<file path="config.mk">
export PLATFORM = asap7
export DESIGN_NAME = axis_frame_tx_flat
export DESIGN_NICKNAME = d
export VERILOG_FILES = /design/src/rtl/axis_frame_tx_if.sv /design/src/rtl/axis_frame_tx.sv /design/src/flat_wrapper.sv
export SDC_FILE = /design/constraint.sdc
export NUM_CORES = 1
export LEC_CHECK = 0
export ABC_AREA = 1
export BUFFER_PORTS_ARGS = -buffer_cell BUFx3_ASAP7_75t_R
export CORE_UTILIZATION = 35
export CORNER = BC
export CTS_BUF_LIST = BUFx8_ASAP7_75t_R
export DETAILED_ROUTE_END_ITERATION = 10
export HOLD_SLACK_MARGIN = 10.0
export PLACE_DENSITY_LB_ADDON = 0.08
export SLEW_MARGIN = 20
export SYNTH_ARGS = -nofsm -noshare
export SYNTH_HDL_FRONTEND = slang
export SYNTH_SLANG_ARGS = --single-unit
</file>
<file path="constraint.sdc">
# times in ps, capacitances in fF
create_clock -name aclk -period 310 [get_ports aclk]
set_clock_uncertainty 5 [all_clocks]
set_input_delay 31 -clock aclk [delete_from_list [all_inputs] [get_ports aclk]]
set_output_delay 31 -clock aclk [all_outputs]
set_load 10 [all_outputs]
</file>
<file path="src/rtl/axis_frame_tx_if.sv">
// Bundle of the FIFO write port, frame-control handshake and AXI-Stream master
// signals used by axis_frame_tx.
interface axis_frame_tx_if #(
    parameter int unsigned DATA_WIDTH = 32,
    parameter int unsigned DEPTH      = 8
);
    localparam int unsigned CW = $clog2(DEPTH) + 1;

    logic                  wr_en;
    logic [DATA_WIDTH-1:0] wr_data;
    logic                  wr_full;
    logic [CW-1:0]         wr_count;
    logic                  start;
    logic [CW-1:0]         frame_len;
    logic                  busy;
    logic                  done;
    logic                  m_axis_tvalid;
    logic [DATA_WIDTH-1:0] m_axis_tdata;
    logic                  m_axis_tlast;
    logic                  m_axis_tready;

    // master: the frame transmitter itself
    modport master (
        input  wr_en, wr_data, start, frame_len, m_axis_tready,
        output wr_full, wr_count, busy, done, m_axis_tvalid, m_axis_tdata, m_axis_tlast
    );

    // slave: the writer / frame requester / stream consumer
    modport slave (
        output wr_en, wr_data, start, frame_len, m_axis_tready,
        input  wr_full, wr_count, busy, done, m_axis_tvalid, m_axis_tdata, m_axis_tlast
    );
endinterface

</file>
<file path="src/rtl/axis_frame_tx.sv">
// Word FIFO feeding an AXI-Stream master that emits frames of a requested length,
// with TLAST on the final beat and a one-cycle DONE pulse afterwards.
module axis_frame_tx #(
    parameter int unsigned DATA_WIDTH = 32,
    parameter int unsigned DEPTH      = 8
) (
    input logic             aclk,
    input logic             areset,
    axis_frame_tx_if.master bus
);
    localparam int unsigned AW = $clog2(DEPTH);
    localparam int unsigned CW = AW + 1;

    typedef enum logic {IDLE, SEND} state_t;

    state_t                state;
    logic [DATA_WIDTH-1:0] mem [DEPTH];
    logic [AW-1:0]         wr_ptr;
    logic [AW-1:0]         rd_ptr;
    logic [AW-1:0]         rd_ptr_nxt;
    logic [CW-1:0]         count;
    logic [CW-1:0]         count_nxt;
    logic [CW-1:0]         len;
    logic [CW-1:0]         beat;
    logic                  full;
    logic                  push;
    logic                  pop;
    logic                  start_ok;
    logic [DATA_WIDTH-1:0] head_nxt;

    assign bus.wr_count = count;
    assign bus.wr_full  = full;

    // Next-cycle FIFO view; the registered TDATA tracks the head after this edge,
    // bypassing the write data when the write lands on an otherwise empty FIFO.
    always_comb begin
        push       = bus.wr_en && !full;
        pop        = (state == SEND) && bus.m_axis_tready;
        rd_ptr_nxt = rd_ptr + AW'(pop);
        count_nxt  = count + CW'(push) - CW'(pop);
        head_nxt   = (push && (wr_ptr == rd_ptr_nxt)) ? bus.wr_data : mem[rd_ptr_nxt];
        start_ok   = (state == IDLE) && bus.start
                     && (bus.frame_len != '0) && (bus.frame_len <= CW'(DEPTH))
                     && (count >= bus.frame_len);
    end

    // Storage array carries no reset; pointers alone define its contents.
    always_ff @(posedge aclk) begin
        if (push) begin
            mem[wr_ptr] <= bus.wr_data;
        end
    end

    always_ff @(posedge aclk or posedge areset) begin
        if (areset) begin
            state             <= IDLE;
            wr_ptr            <= '0;
            rd_ptr            <= '0;
            count             <= '0;
            full              <= 1'b0;
            len               <= '0;
            beat              <= '0;
            bus.busy          <= 1'b0;
            bus.done          <= 1'b0;
            bus.m_axis_tvalid <= 1'b0;
            bus.m_axis_tlast  <= 1'b0;
            bus.m_axis_tdata  <= '0;
        end else begin
            if (push) begin
                wr_ptr <= wr_ptr + AW'(1);
            end
            rd_ptr           <= rd_ptr_nxt;
            count            <= count_nxt;
            full             <= (count_nxt == CW'(DEPTH));
            bus.m_axis_tdata <= head_nxt;
            bus.done         <= 1'b0;

            case (state)
                IDLE: begin
                    if (start_ok) begin
                        state             <= SEND;
                        len               <= bus.frame_len;
                        beat              <= '0;
                        bus.busy          <= 1'b1;
                        bus.m_axis_tvalid <= 1'b1;
                        bus.m_axis_tlast  <= (bus.frame_len == CW'(1));
                    end
                end
                SEND: begin
                    if (pop) begin
                        if (bus.m_axis_tlast) begin
                            state             <= IDLE;
                            bus.busy          <= 1'b0;
                            bus.m_axis_tvalid <= 1'b0;
                            bus.m_axis_tlast  <= 1'b0;
                            bus.done          <= 1'b1;
                        end else begin
                            beat             <= beat + CW'(1);
                            bus.m_axis_tlast <= ((beat + CW'(1)) == (len - CW'(1)));
                        end
                    end
                end
                default: state <= IDLE;
            endcase
        end
    end
endmodule
</file>
<file path="src/flat_wrapper.sv">
// flat-port wrapper written by rule: the top's interface ports become plain ports
module axis_frame_tx_flat 
#(
    parameter int unsigned DATA_WIDTH = 32,
    parameter int unsigned DEPTH      = 8
)
  (aclk, areset, bus_wr_en, bus_wr_data, bus_start, bus_frame_len, bus_m_axis_tready, bus_wr_full, bus_wr_count, bus_busy, bus_done, bus_m_axis_tvalid, bus_m_axis_tdata, bus_m_axis_tlast);
  axis_frame_tx_if #(.DATA_WIDTH(DATA_WIDTH), .DEPTH(DEPTH)) bus_i ();
  input logic aclk;
  input logic areset;
  input wire logic [$bits(bus_i.wr_en)-1:0] bus_wr_en;
  input wire logic [$bits(bus_i.wr_data)-1:0] bus_wr_data;
  input wire logic [$bits(bus_i.start)-1:0] bus_start;
  input wire logic [$bits(bus_i.frame_len)-1:0] bus_frame_len;
  input wire logic [$bits(bus_i.m_axis_tready)-1:0] bus_m_axis_tready;
  output wire logic [$bits(bus_i.wr_full)-1:0] bus_wr_full;
  output wire logic [$bits(bus_i.wr_count)-1:0] bus_wr_count;
  output wire logic [$bits(bus_i.busy)-1:0] bus_busy;
  output wire logic [$bits(bus_i.done)-1:0] bus_done;
  output wire logic [$bits(bus_i.m_axis_tvalid)-1:0] bus_m_axis_tvalid;
  output wire logic [$bits(bus_i.m_axis_tdata)-1:0] bus_m_axis_tdata;
  output wire logic [$bits(bus_i.m_axis_tlast)-1:0] bus_m_axis_tlast;
  assign bus_i.wr_en = bus_wr_en;
  assign bus_i.wr_data = bus_wr_data;
  assign bus_i.start = bus_start;
  assign bus_i.frame_len = bus_frame_len;
  assign bus_i.m_axis_tready = bus_m_axis_tready;
  assign bus_wr_full = bus_i.wr_full;
  assign bus_wr_count = bus_i.wr_count;
  assign bus_busy = bus_i.busy;
  assign bus_done = bus_i.done;
  assign bus_m_axis_tvalid = bus_i.m_axis_tvalid;
  assign bus_m_axis_tdata = bus_i.m_axis_tdata;
  assign bus_m_axis_tlast = bus_i.m_axis_tlast;
  axis_frame_tx #(.DATA_WIDTH(DATA_WIDTH), .DEPTH(DEPTH)) u_core (.aclk(aclk), .areset(areset), .bus(bus_i));
endmodule
</file>
==> impl.org, run 1 <==
** Flow run
- Across the run, the number of max-cap violations was 0.

** Power and ir drop
- Summed over all cells, the static leakage comes to 148 nW.
- The design draws 10.5 mW.
- Max IR drop VDD :: roughly 19 mV
- Pwr dens :: 39500 nW/um^2

** Setup path
- At the worst endpoint, the required time is 352 ps.
- Endpoint type of the worst setup path :: flop
- Following the worst setup path forward leads to its endpoint at u_core.bus.m_axis_tdata[0].
- Critical path class :: reg -> reg
- The endpoint identified for the worst register-to-register timing path is u_core.bus.m_axis_tdata[0].
- Startpoint of the most critical setup path :: u_core.state
- Data on the critical path arrives at its endpoint at 341 ps.
- Launch point of the worst reg-to-reg path :: u_core.state
- Worst R2R Path Depth :: 9
- The worst setup path is launched from a flop.
- Setup slack of the worst register-to-register path :: 11 ps
- Maximum fanout count along the critical path :: 52

** Die
- The die covers 784 sq um.
- Row count :: 96
- In this run the vertical extent of the chip is 28 um.
- Overall die width :: 28 um
- Core Footprint :: 673 sq um
- I/O pin count :: 82
- Initial Util :: 35.1%

** Synth
- After synthesis, the mean cell area works out to around 0.14 sq um.
- DFFHQNx1 takes more of the synthesized area than any other cell.
- Counting flops with an async set or reset pin after synthesis yields a share of between 10% and 20%.
- Summing the areas of all compound-gate instances in the mapped netlist gives around a third of the synthesized area.
- Summing the areas of all and, or, nand and nor instances in the mapped netlist gives 17.1% of the synthesized area.
- In this run the cell area of the synthesized design comes to roughly 240 sq um.
- For this run, the register share of the synthesized area comes to 40.4%.
- After synthesis, the largest family of logic cells by area is compound AO/OA/AOI/OAI gates.
- Share of the synthesized area in the top cell type :: 31.6%
- For this run, the number of Yosys warnings is 1.
- For this run, the leading register cell type out of synthesis is DFFHQNx1.
- Sorting the synthesized cells by area gives the leading types as DFFHQNx1, AOI21x1, OA21x2.
- After synthesis, the netlist uses 31 different library cells.
- The synthesized netlist devotes 1.02% of its cell area to XOR and XNOR gates.
- Synthesis inferred 311 register bits.
- In the synthesized netlist, the number of instances is 1716.
- The synthesized netlist devotes less than 1% of its cell area to adder and majority cells.

** Route
- For this block, the via count after detailed routing is 16200.
- The first TritonRoute pass finished after 4 iterations.
- The final layout contains routed wiring with a total length of 5.77 mm.
- DRC Markers :: 0
- After detailed routing, the average wire length per cell comes to between 2 and 3 um.
- Via-per-instance ratio :: 7.38
- Post-route antenna net violation count :: 0
- The first routing iteration left 196 violations.

** STA
- Transition time of the tightest slew-check pin :: approximately 150 ps
- The number of hold-slack violations in the final timing report came to 0.
- Count of endpoints failing setup in the final report :: 0
- Measured against its own limit, the worst slew margin works out to 53.1%.
- In the finished design, the share of the clock period the worst path needs comes to a little over nine tenths.
- Final worst hold slack :: approximately 16 ps
- The final-report max-slew violation count is 0.
- In the final timing run, aggregate negative setup slack is 0 ps.
- Maximum frequency from static timing analysis :: 3350 MHz
- Unrepaired setup endpoints after global routing :: no
- Final period demand of the worst path :: 299 ps

** Layout
- Non-filler instance count after layout :: 2191
- Proportion of layout cells with a drive suffix above 1 :: around 32%
- Post-layout utilization of the core :: 39.7%
- Diodes inserted :: 0
- The multi-input combinational cells in the finished layout cover a total of 126 sq um.
- Compared with the post-synthesis result, the final layout area differs by 12.9%.
- # fillers :: 3328
- Footprint of the flip-flops and latches :: 95.5 sq um
- Number of nets in the finished design :: 1964

** GRT
- Global-route usage over all layers :: 8.87%
- The number of global-route vias before repair is 14900.
- Entering global routing, the biggest net connects between 50 and 60 pins.
- Summed over all layers, the global routing overflow is 0.
- The first global-routing pass estimated ~9 mm of wire.

** Clocking
- The longest clock path from root to sink contains 3 buffers.
- Clock-pin slew was measured on the worst setup and hold paths at 12 ps.
- CTS tree :: done
- Clock net sink count :: 311
- Root buffer cell :: BUFx8
- At the later pin of the worst-skew pair, clock insertion delay measures 65 ps.
- Count of buffers added by post-CTS timing repair for setup :: 0
- Number of levels in the clock H-tree :: 2
- Clock tree synthesis inserted a total of 41 buffers.

** Placement
- HPWL after detailed placement :: roughly 3.4 mm
- Count of port buffers added during placement :: a little over 80
- At the end of routability-driven placement, the weighted congestion stood at 0.540.
- The number of placed instances, taps included, is 1977.

** Min path
- In this run the worst hold path is classified as in -> reg.

** Status
- The run finished with clean final reports.
-- Yosys cell counts (2+ instances only) --
cell         count
AND2x2           4
AND3x1           3
AO21x1          10
AOI21x1        296
BUFx12f          3
BUFx2          137
BUFx3           26
BUFx6f           2
DFFASRHQNx1     55
DFFHQNx1       256
INVx1           55
INVx2            3
NAND2x1        281
NAND2x2          5
NAND3x1         37
NOR2x1          84
NOR2x2           2
NOR3x1           3
OA21x2         257
OAI21x1        172
OR4x1            2
XNOR2x2          3
XOR2x2          12
-- placed cells by master, fill, tap and decap left out, types with 2 or more instances in the layout --
cell type | synthesis | layout
BUFx8 | 0 | 49
NOR2x1 | 84 | 82
BUFx2 | 137 | 143
AO21x1 | 10 | 10
AND3x1 | 3 | 3
INVx1 | 55 | 72
DFFASRHQNx1 | 55 | 55
NAND3x1 | 37 | 37
NOR3x1 | 3 | 3
NOR2x2 | 2 | 4
BUFx3 | 26 | 107
OAI21x1 | 172 | 172
NAND2x1 | 281 | 270
AND2x2 | 4 | 4
NAND2x2 | 5 | 16
AOI21x1 | 296 | 296
OA21x2 | 257 | 257
INVx2 | 3 | 8
OR4x1 | 2 | 2
XNOR2x2 | 3 | 3
XOR2x2 | 12 | 12
BUFx6f | 2 | 27
DFFHQNx1 | 256 | 256
TIEHIx1 | 1 | 55
-- metrics by stage --
step	area (sq um)	setup slack [ps]
after floorplan	239	84.2
final	267	11.3
after global placement	247	37.9
after global routing	267	3.89
after detailed placement	247	33.7
after CTS	267	30.3
-- sequential cells by signal, indices dropped and copies added, names as in the netlist --
| register | cells |
|---|---|
| u_core.beat | 4 |
| u_core.wr_ptr | 3 |
| u_core.bus.done | 1 |
| u_core.bus.m_axis_tlast | 1 |
| u_core.rd_ptr | 3 |
| u_core.mem | 256 |
| u_core.len | 4 |
| u_core.bus.busy | 1 |
| u_core.bus.wr_full | 1 |
| u_core.bus.m_axis_tdata | 32 |
| u_core.bus.wr_count | 4 |
| u_core.state | 1 |
-- worst min path at each step --
stage	cells after the start	slack [ps]	startpoint	end
CTS	4	10	bus_wr_data[5]	u_core.mem[1][5]
finish	4	16	bus_wr_data[5]	u_core.mem[2][5]
global route	4	11	bus_wr_data[5]	u_core.mem[2][5]
floorplan	1	29	bus_frame_len[2]	u_core.len[2]
detailed placement	1	35	u_core.beat[3]	u_core.beat[3]
global placement	1	35	u_core.beat[3]	u_core.beat[3]
-- routing by layer --
layer  global-route usage, %  up-vias  wire, um
M2                      22.8     9415      2620
M3                      17.3      559      2740
M1                         -     6089         -
M7                         0        -         0
M5                      1.45        0       111
M6                         0        0         0
M4                      1.64      112       296
-- kinds of logic after synthesis --
group                      count (synthesis)
AOI/OAI and AO/OA                        737
and+or+nand+nor                          423
DFF                                      311
buffers and inverters                    228
xor gates and xnor gates                  15
adders and majority gates                  1
other                                      1
-- worst max-delay path, cell delays in order, from the launching register on --
cell and delay [ps]:
DFFASRHQNx1 70, INVx3 14, NAND2x2 24, NAND2x2 24, BUFx24 29, AOI21x1 25, OAI21x1 10, AOI21x1 12
NOR2x1 11, OAI21x1 9
-- layout make-up --
type / instances / area share (%)
Timing Repair Buffer: 278 / 9.05
Multi-Input combinational cell: 1176 / 47.1
Sequential cell: 311 / 35.8
Clock buffer: 49 / 3.21
Tap cell: 241 / 2.63
Inverter: 59 / 0.999
Tie cell: 55 / 0.901
Clock inverter: 22 / 0.382
-- repair_timing --
item / 4_1_cts / 5_1_grt
endpoints found under the hold margin: 336 / 0
hold buffers: 143 / 0
setup endpoints to repair: 0 / 0
resized for setup: 0 / 0
-- report_power, final --
part | switching (mW) | internal, mW | total, mW
Clock | 0.570 | 0.727 | 1.30
Sequential | 0.638 | 2.82 | 3.46
Combinational | 3.34 | 2.45 | 5.79
Total | 4.55 | 5.99 | 10.5
(Power assumes the default switching activity.)
==> run 2, diff against run 1 <==
==> constraint.sdc (replaced) <==
# times in ps, capacitances in fF
create_clock -name aclk -period 374 [get_ports aclk]
set_clock_uncertainty 5 [all_clocks]
set_input_delay 37.4 -clock aclk [delete_from_list [all_inputs] [get_ports aclk]]
set_output_delay 37.4 -clock aclk [all_outputs]
set_load 10 [all_outputs]
==> run 2 against run 1 <==
Net effect: utilization down 0.84 points; clock power down 15%; worst setup slack better by 52 ps; via count down 2.2%; global-route usage down 0.13 points; cell count down 3.3%; first-iteration DRC count up 1.5%; final area down 2.1%; critical path type unchanged; highest routed layer unchanged.
==> impl.org, run 2 (synthesis gave the netlist of run 1 again) <==
** Layout
- The final layout contains around 1900 nets.
- Largest register FFs :: 256
- Fill cells in the final layout number about 3400.
- Largest reg by FF count :: u_core.mem
- Diodes inserted :: 0
- The sequential cells in the finished layout cover a total of 95.5 sq um.
- Post-synthesis to final-layout area growth :: 10.5%
- Most used cells in the layout excluding fill and tap cells :: AOI21x1, NAND2x1, OA21x2
- Of the cells placed in the final design, the portion with a size suffix greater than 1 is between 20% and 30%.
- Leaving out fill and tap cells, the most frequent cell in the layout is AOI21x1.
- Area used by multi-input combinational logic :: 126 sq um
- Top Registers :: u_core.mem (256), u_core.bus.m_axis_tdata (32)
- Once layout is complete, the cells apart from fillers number approximately 2100.

** Clocking
- The clock passes through at most 3 buffers.
- After clock tree synthesis, the clock-pin slew on the worst setup and hold paths is about 12 ps.
- Root buffer cell :: BUFx8
- Number of levels in the clock H-tree :: 2
- Post-CTS resize count :: 0
- Clock buffer count from CTS :: 40
- Clock latency reported for the late side of the worst-skew pair :: 65 ps
- For this design, the sink count on the clock tree is 311.
- CTS tree :: done

** STA
- Setup violations remaining at the end of the flow were counted as 0.
- Final period demand of the worst path :: 311 ps
- Slew margin rel. :: 36.8%
- Number of hold-slack violations in the final timing report :: 0
- At the pin with the least slew margin, the transition time is between 200 and 250 ps.
- The final-report max-slew violation count came to 0.
- Setup_tns :: 0 ps
- Unrepaired setup endpoints after global routing :: no
- Of the available clock period, the critical path in the final layout requires 83.1%.
- Maximum frequency from static timing analysis :: 3220 MHz

** Die
- I/O pin count :: 82
- The core region is 673 sq um.
- In this run the horizontal extent of the chip is 28 um.
- In this run the vertical extent of the chip is 28 um.
- For this configuration, the core starts out at a cell density of 35.1%.
- Total die area :: 784 sq um
- Row count :: between 90 and 100

** GRT
- Across every metal layer, demand over resource in global routing totals 8.74%.
- For this run the aggregate overflow at the end of global routing stands at 0.
- Largest net degree at the start of global routing :: 97
- Vias in the first global route :: 14400
- Wire length of the first global-routing pass :: 8.61 mm

** Route
- Wires add up to 5.71 mm.
- The first routing iteration left 199 violations.
- After detailed routing, the number of remaining DRC violations is 0.
- After detailed routing, the average wire length per cell comes to 2.69 um.
- Via-per-instance ratio :: 7.46
- Across all layers, the routed design uses 15800 vias.
- The first TritonRoute pass finished after 4 iterations.
- Once detail routing completed, the nets flagged for antenna violations numbered 0.

** Placement
- The number of placed instances, taps included, is about 2000.
- Count of port buffers added during placement :: 81
- Summed over all nets, the half-perimeter wirelength after detailed placement is 3.19 mm.
- The congestion estimate from routability-driven global placement came to approximately 0.53.

** Setup path
- Of all nets on the critical path, the largest fanout is 96.
- The worst setup path is of the reg -> reg kind.
- For the worst setup path, the data arrival time is 354 ps.
- At the worst endpoint, the required time is approximately 420 ps.
- The worst setup path is captured at a flop.
- Kind of start point of the critical path :: flop

** Power and ir drop
- Internal Pwr Total :: 4.95 mW
- Net Sw Power :: 3.75 mW
- Leakage dissipation :: roughly 140 nW
- For this design the ratio of total power to cell area is around 33000 nW/um^2.
- Net switching is 43.1% of the power.
- Share of power burned in registers :: between 30% and 40%
- Max IR drop VDD :: approximately 11 mV
- Combinational logic is responsible for 54.4% of the overall power.
- Share of total power in the clock network :: 12.8%

** Status
- Outcome :: finished clean

** Min path
- The min-delay analysis places its worst path in the category in -> reg.

** Flow run
- Max-cap violations in this run came to 0.
## run 2: changes by cell type in the layout (fill, tap and decap cells not counted), sizes merged
| cell | before | now |
|---|---|---|
| BUF | 327 | 255 |
## run 2: worst paths after layout
check | depth (start not counted) | startpoint | end | slack, ps
worst max-delay path | 9 | u_core.state | u_core.bus.m_axis_tdata[0] | 63
worst min-delay path | 4 | bus_wr_data[26] | u_core.mem[5][26] | 17
worst max register to register | 9 | u_core.state | u_core.bus.m_axis_tdata[0] | 63
worst min register to register | 1 | u_core.beat[3] | u_core.beat[3] | 36
max in group asynchronous | 5 | areset | u_core.bus.m_axis_tdata[18] | 262
min in group asynchronous | 4 | areset | u_core.bus.m_axis_tdata[11] | 23
## run 2: per-stage QoR
stage / setup WS [ps] / utilization (%) / cell area, sq um / hold slack [ps] / total power, mW
after detailed placement: 79.4 / 36.5 / 246 / 36.6 / 7.60
final: 63.3 / 38.8 / 261 / 16.8 / 8.70
after floorplan: 148 / - / 239 / 34.0 / 6.98
after global routing: 55.2 / 38.8 / 261 / 11.4 / 9.02
after global placement: 82.1 / 36.5 / 246 / 35.2 / 7.60
after CTS: 77.7 / 38.8 / 261 / 12.0 / 8.74
## run 2: repair_timing
action / CTS / global route
setup endpoints to repair: 0 / 0
endpoints found under the hold margin: 330 / 0
setup buffers: 0 / 0
hold buffers: 81 / 0
## run 2: power by group through the flow
| stage | clock network, mW | logic (mW) | registers, mW |
|---|---|---|---|
| final | 1.11 | 4.73 | 2.86 |
| after global routing | 1.17 | 4.95 | 2.90 |
| after CTS | 1.13 | 4.74 | 2.86 |
| after detailed placement | 0 | 4.70 | 2.90 |
| after global placement | 0 | 4.70 | 2.90 |
| after floorplan | 0 | 4.14 | 2.83 |
## run 2: cell type report
| type | instances | share of cell area, % |
|---|---|---|
| multi-input combinational | 1176 | 48.1 |
| sequential | 311 | 36.5 |
| timing repair buffer | 204 | 6.93 |
| clock buffer | 51 | 3.41 |
| tap | 241 | 2.69 |
| inverter | 59 | 1.02 |
| tie | 55 | 0.920 |
| clock inverter | 22 | 0.402 |
## run 2: critical path, stage by stage, from the launching register on
cell and delay, ps:
DFFASRHQNx1 69, INVx3 14, NAND2x2 24, NAND2x2 14, BUFx24 31, AOI21x1 25
OAI21x1 11, AOI21x1 13, NOR2x1 13, OAI21x1 9
## run 2: layer usage
layer	wire length [um]	GRT usage [%]	part of all wire [%]
M2	2600	22.3	46
M3	2680	17.1	47
M4	311	1.75	5.5
M5	116	1.46	2.0
M6	0	0	0
M7	0	0	0
==> run 3, diff against run 2 <==
==> constraint.sdc (replaced) <==
# times in ps, capacitances in fF
create_clock -name aclk -period 270 [get_ports aclk]
set_clock_uncertainty 5 [all_clocks]
set_input_delay 27 -clock aclk [delete_from_list [all_inputs] [get_ports aclk]]
set_output_delay 27 -clock aclk [all_outputs]
set_load 10 [all_outputs]
==> run 3 against run 2 <==
Net effect: combinational power increased by 44%; worst setup slack got worse by 58 ps; power increased by 42%; clock-buffer cell count increased by 1; maximum frequency increased by 17%; largest cell class unchanged; flip-flop and latch count unchanged; worst hold slack got worse by 1.0 ps; register-to-register slack got worse by 58 ps.
==> impl.org, run 3 (synthesis gave the netlist of run 1 again) <==
** Layout
- Proportion of layout cells with a drive suffix above 1 :: 34.2%
- The area growth from synthesis to layout is 15.2%.
- Most frequent standard cell in the layout excluding fill and tap cells :: AOI21x1
- The final layout contains 2000 nets.
- 0 antenna diodes ended up in the layout.
- # fillers :: roughly 3400
- Once layout is complete, the cells apart from fillers number between 2000 and 2500.
- Largest register FFs :: approximately 260
- Largest reg by FF count :: u_core.mem
- The library cells used most frequently in the layout, excluding fill and tap cells, are AOI21x1, NAND2x1, OA21x2.
- Top Registers :: u_core.mem (256), u_core.bus.m_axis_tdata (32)

** Clocking
- The clock tree synthesis step divided the H-tree into 2 levels.
- Clock net sink count :: 311
- Deepest clock path buffer count :: 3
- The clock reaches the later pin of the worst-skew pair after 64 ps.
- Clock buffer count from CTS :: 40
- Root buffer cell :: BUFx8
- TritonCTS built the clock tree.
- Clk slew on worst S/H paths :: 13 ps

** Status
- The flow ran to the end, and the final reports show no timing, DRC or antenna violations.

** STA
- Unrepaired setup endpoints after global routing :: no
- At the pin with the least slew margin, the transition time is roughly 140 ps.
- The final-report max-slew violation count came to 0.
- Final Cycle Share :: 98.1%
- Slew margin rel. :: between 50% and 60%
- Across all setup checks in the final design, the least slack found is just over 5 ps.
- Number of hold-slack violations in the final timing report :: 0
- Count of endpoints failing setup in the final report :: 0
- Setup_tns :: 0 ps
- Final period demand of the worst path :: 265 ps
- Maximum frequency from static timing analysis :: 3770 MHz

** Route
- Routed signal wires occupy layers up through M5.
- The first TritonRoute pass finished after 3 iterations.
- Starting DRT DRC Count :: 164
- For this block, wires on M2 add up to between 2 and 3 mm.
- Detailed routing inserted a total of 16300 vias.
- M4 Routed Length :: 284 um
- Dividing the detail-routed wire length by the instance count gives 2.58 um.
- DRC Markers :: 0
- Sum of routed wire length over all layers :: 5.76 mm
- Post-route antenna net violation count :: 0
- Via-per-instance ratio :: 7.30
- Summed over all nets, wire length on M3 after detailed routing comes to about 2.8 mm.

** GRT
- Wire length of the first global-routing pass :: 8.79 mm
- Vias in the first global route :: approximately 15000
- Global routing consumed, over all layers together, a little under 9% of the routing resources.
- Largest net degree at the start of global routing :: 65
- Remaining global-route overflow :: 0

** Die
- After floorplanning, the core was divided into 96 placement rows.
- Core Footprint :: 673 sq um
- Once the floorplan was initialized, standard cells occupied approximately a third of the core.
- The die is 28 um tall.
- Total die area :: 784 sq um
- The die is 28 um wide.
- I/O pin count :: approximately 80

** Placement
- Summed over all nets, the half-perimeter wirelength after detailed placement is 3.45 mm.
- Total instance count after detailed placement :: approximately 2000
- Pre-CTS setup slack :: roughly 7.5 ps
- Gp weighted congestion :: about 0.55
- Port buffering added a little over 80 buffers.

** Power and ir drop
- Leakage dissipation :: 155 nW
- Pwr dens :: about 45000 nW/um^2
- The worst-case IR drop observed on VDD is 13.6 mV.
- PnR Total Power :: 12.3 mW

** Setup path
- The worst setup path is launched from a flop.
- At the worst endpoint, the required time is about 310 ps.
- Chain of cells forming the critical path :: BUFx6f -> INVx3 -> NAND2x2 -> NAND2x2 -> BUFx24 -> AOI21x1 -> OAI21x1 -> AOI21x1 -> NOR2x1 -> OAI21x1
- The number of buffers and inverters on the critical path is 3.
- Setup slack on the worst reg-to-reg path comes out at 5 ps.
- Worst-path cell with the longest stage delay :: DFFASRHQNx1
- Critical Path Sink :: u_core.bus.m_axis_tdata[24]
- In this run the worst setup path begins at u_core.state.
- Worst R2R Path Depth :: 10
- Highest cell delay on the worst timing path :: 42 ps
- Worst reg2reg path endpoint :: u_core.bus.m_axis_tdata[24]
- The critical path is of the reg -> reg type.
- Launch point of the worst reg-to-reg path :: u_core.state
- In this design, the largest share of critical-path delay is due to buffers and inverters.
- STA classifies the critical path endpoint as a flop.
- The critical path runs through a total of 10 cells.
- In this run the worst path has a maximum fanout of 48.
- Data on the critical path arrives at its endpoint at slightly above 300 ps.

** Flow run
- The tool flagged a number of max-cap violations equal to 0.

** Min path
- Tightest Hold Check Type :: in -> async
==> run 3: worst min-delay path by stage <==
stage / start / end / slack [ps] / cells past startpoint
3_5_place_dp: areset / u_core.bus.m_axis_tdata[12] / 35 / 2
2_1_floorplan: bus_frame_len[2] / u_core.len[2] / 25 / 1
6_report: areset / u_core.bus.m_axis_tdata[15] / 16 / 6
4_1_cts: areset / u_core.bus.m_axis_tdata[15] / 12 / 6
3_3_place_gp: u_core.beat[3] / u_core.beat[3] / 35 / 1
5_1_grt: areset / u_core.bus.m_axis_tdata[15] / 14 / 6
==> run 3: through the flow <==
step	hold slack (ps)	util, %	instance area [sq um]
after floorplan	24.9	-	239
after global placement	35.1	37.2	251
after detailed placement	35.3	37.2	251
after CTS	11.5	40.4	272
after global routing	13.6	40.5	273
final	15.7	40.5	273
==> run 3: per-layer routing <==
metal / vias to the layer above / global-route usage (%)
M1: 6163 / -
M2: 9486 / 22.3
M3: 523 / 17.7
M4: 96 / 1.64
M5: 0 / 1.42
M6: 0 / 0
M7: - / 0
==> run 3: what timing repair did <==
action | 4_1_cts | 5_1_grt
gates resized for setup | 0 | 0
setup endpoints to repair | 0 | 27
hold buffers | 156 | 0
setup buffers | 0 | 4
endpoints found under the hold margin | 356 | 0
==> run 3: tightest hold or removal path: stages <==
cell    delay [ps]
BUFx2           10
BUFx2           12
BUFx3           11
BUFx2           13
INVx2            9
BUFx6f          19
==> run 3: where the power goes <==
part | internal, mW | switching [mW] | leakage (nW) | total [mW]
combinational | 2.95 | 3.88 | 104 | 6.83
sequential | 3.23 | 0.705 | 42.6 | 3.94
clock | 0.886 | 0.678 | 8.47 | 1.56
==> run 3: final cells by class <==
type                       count  area [sq um]  area share [%]
clock buffer                  52          9.10            3.34
clock inverter                20          1.08           0.396
inverter                      59          2.67           0.979
multi-input combinational   1176           126            46.1
sequential                   311          95.5            35.0
tap                          241          7.03            2.58
tie                           55          2.41           0.882
timing repair buffer         315          29.1            10.7
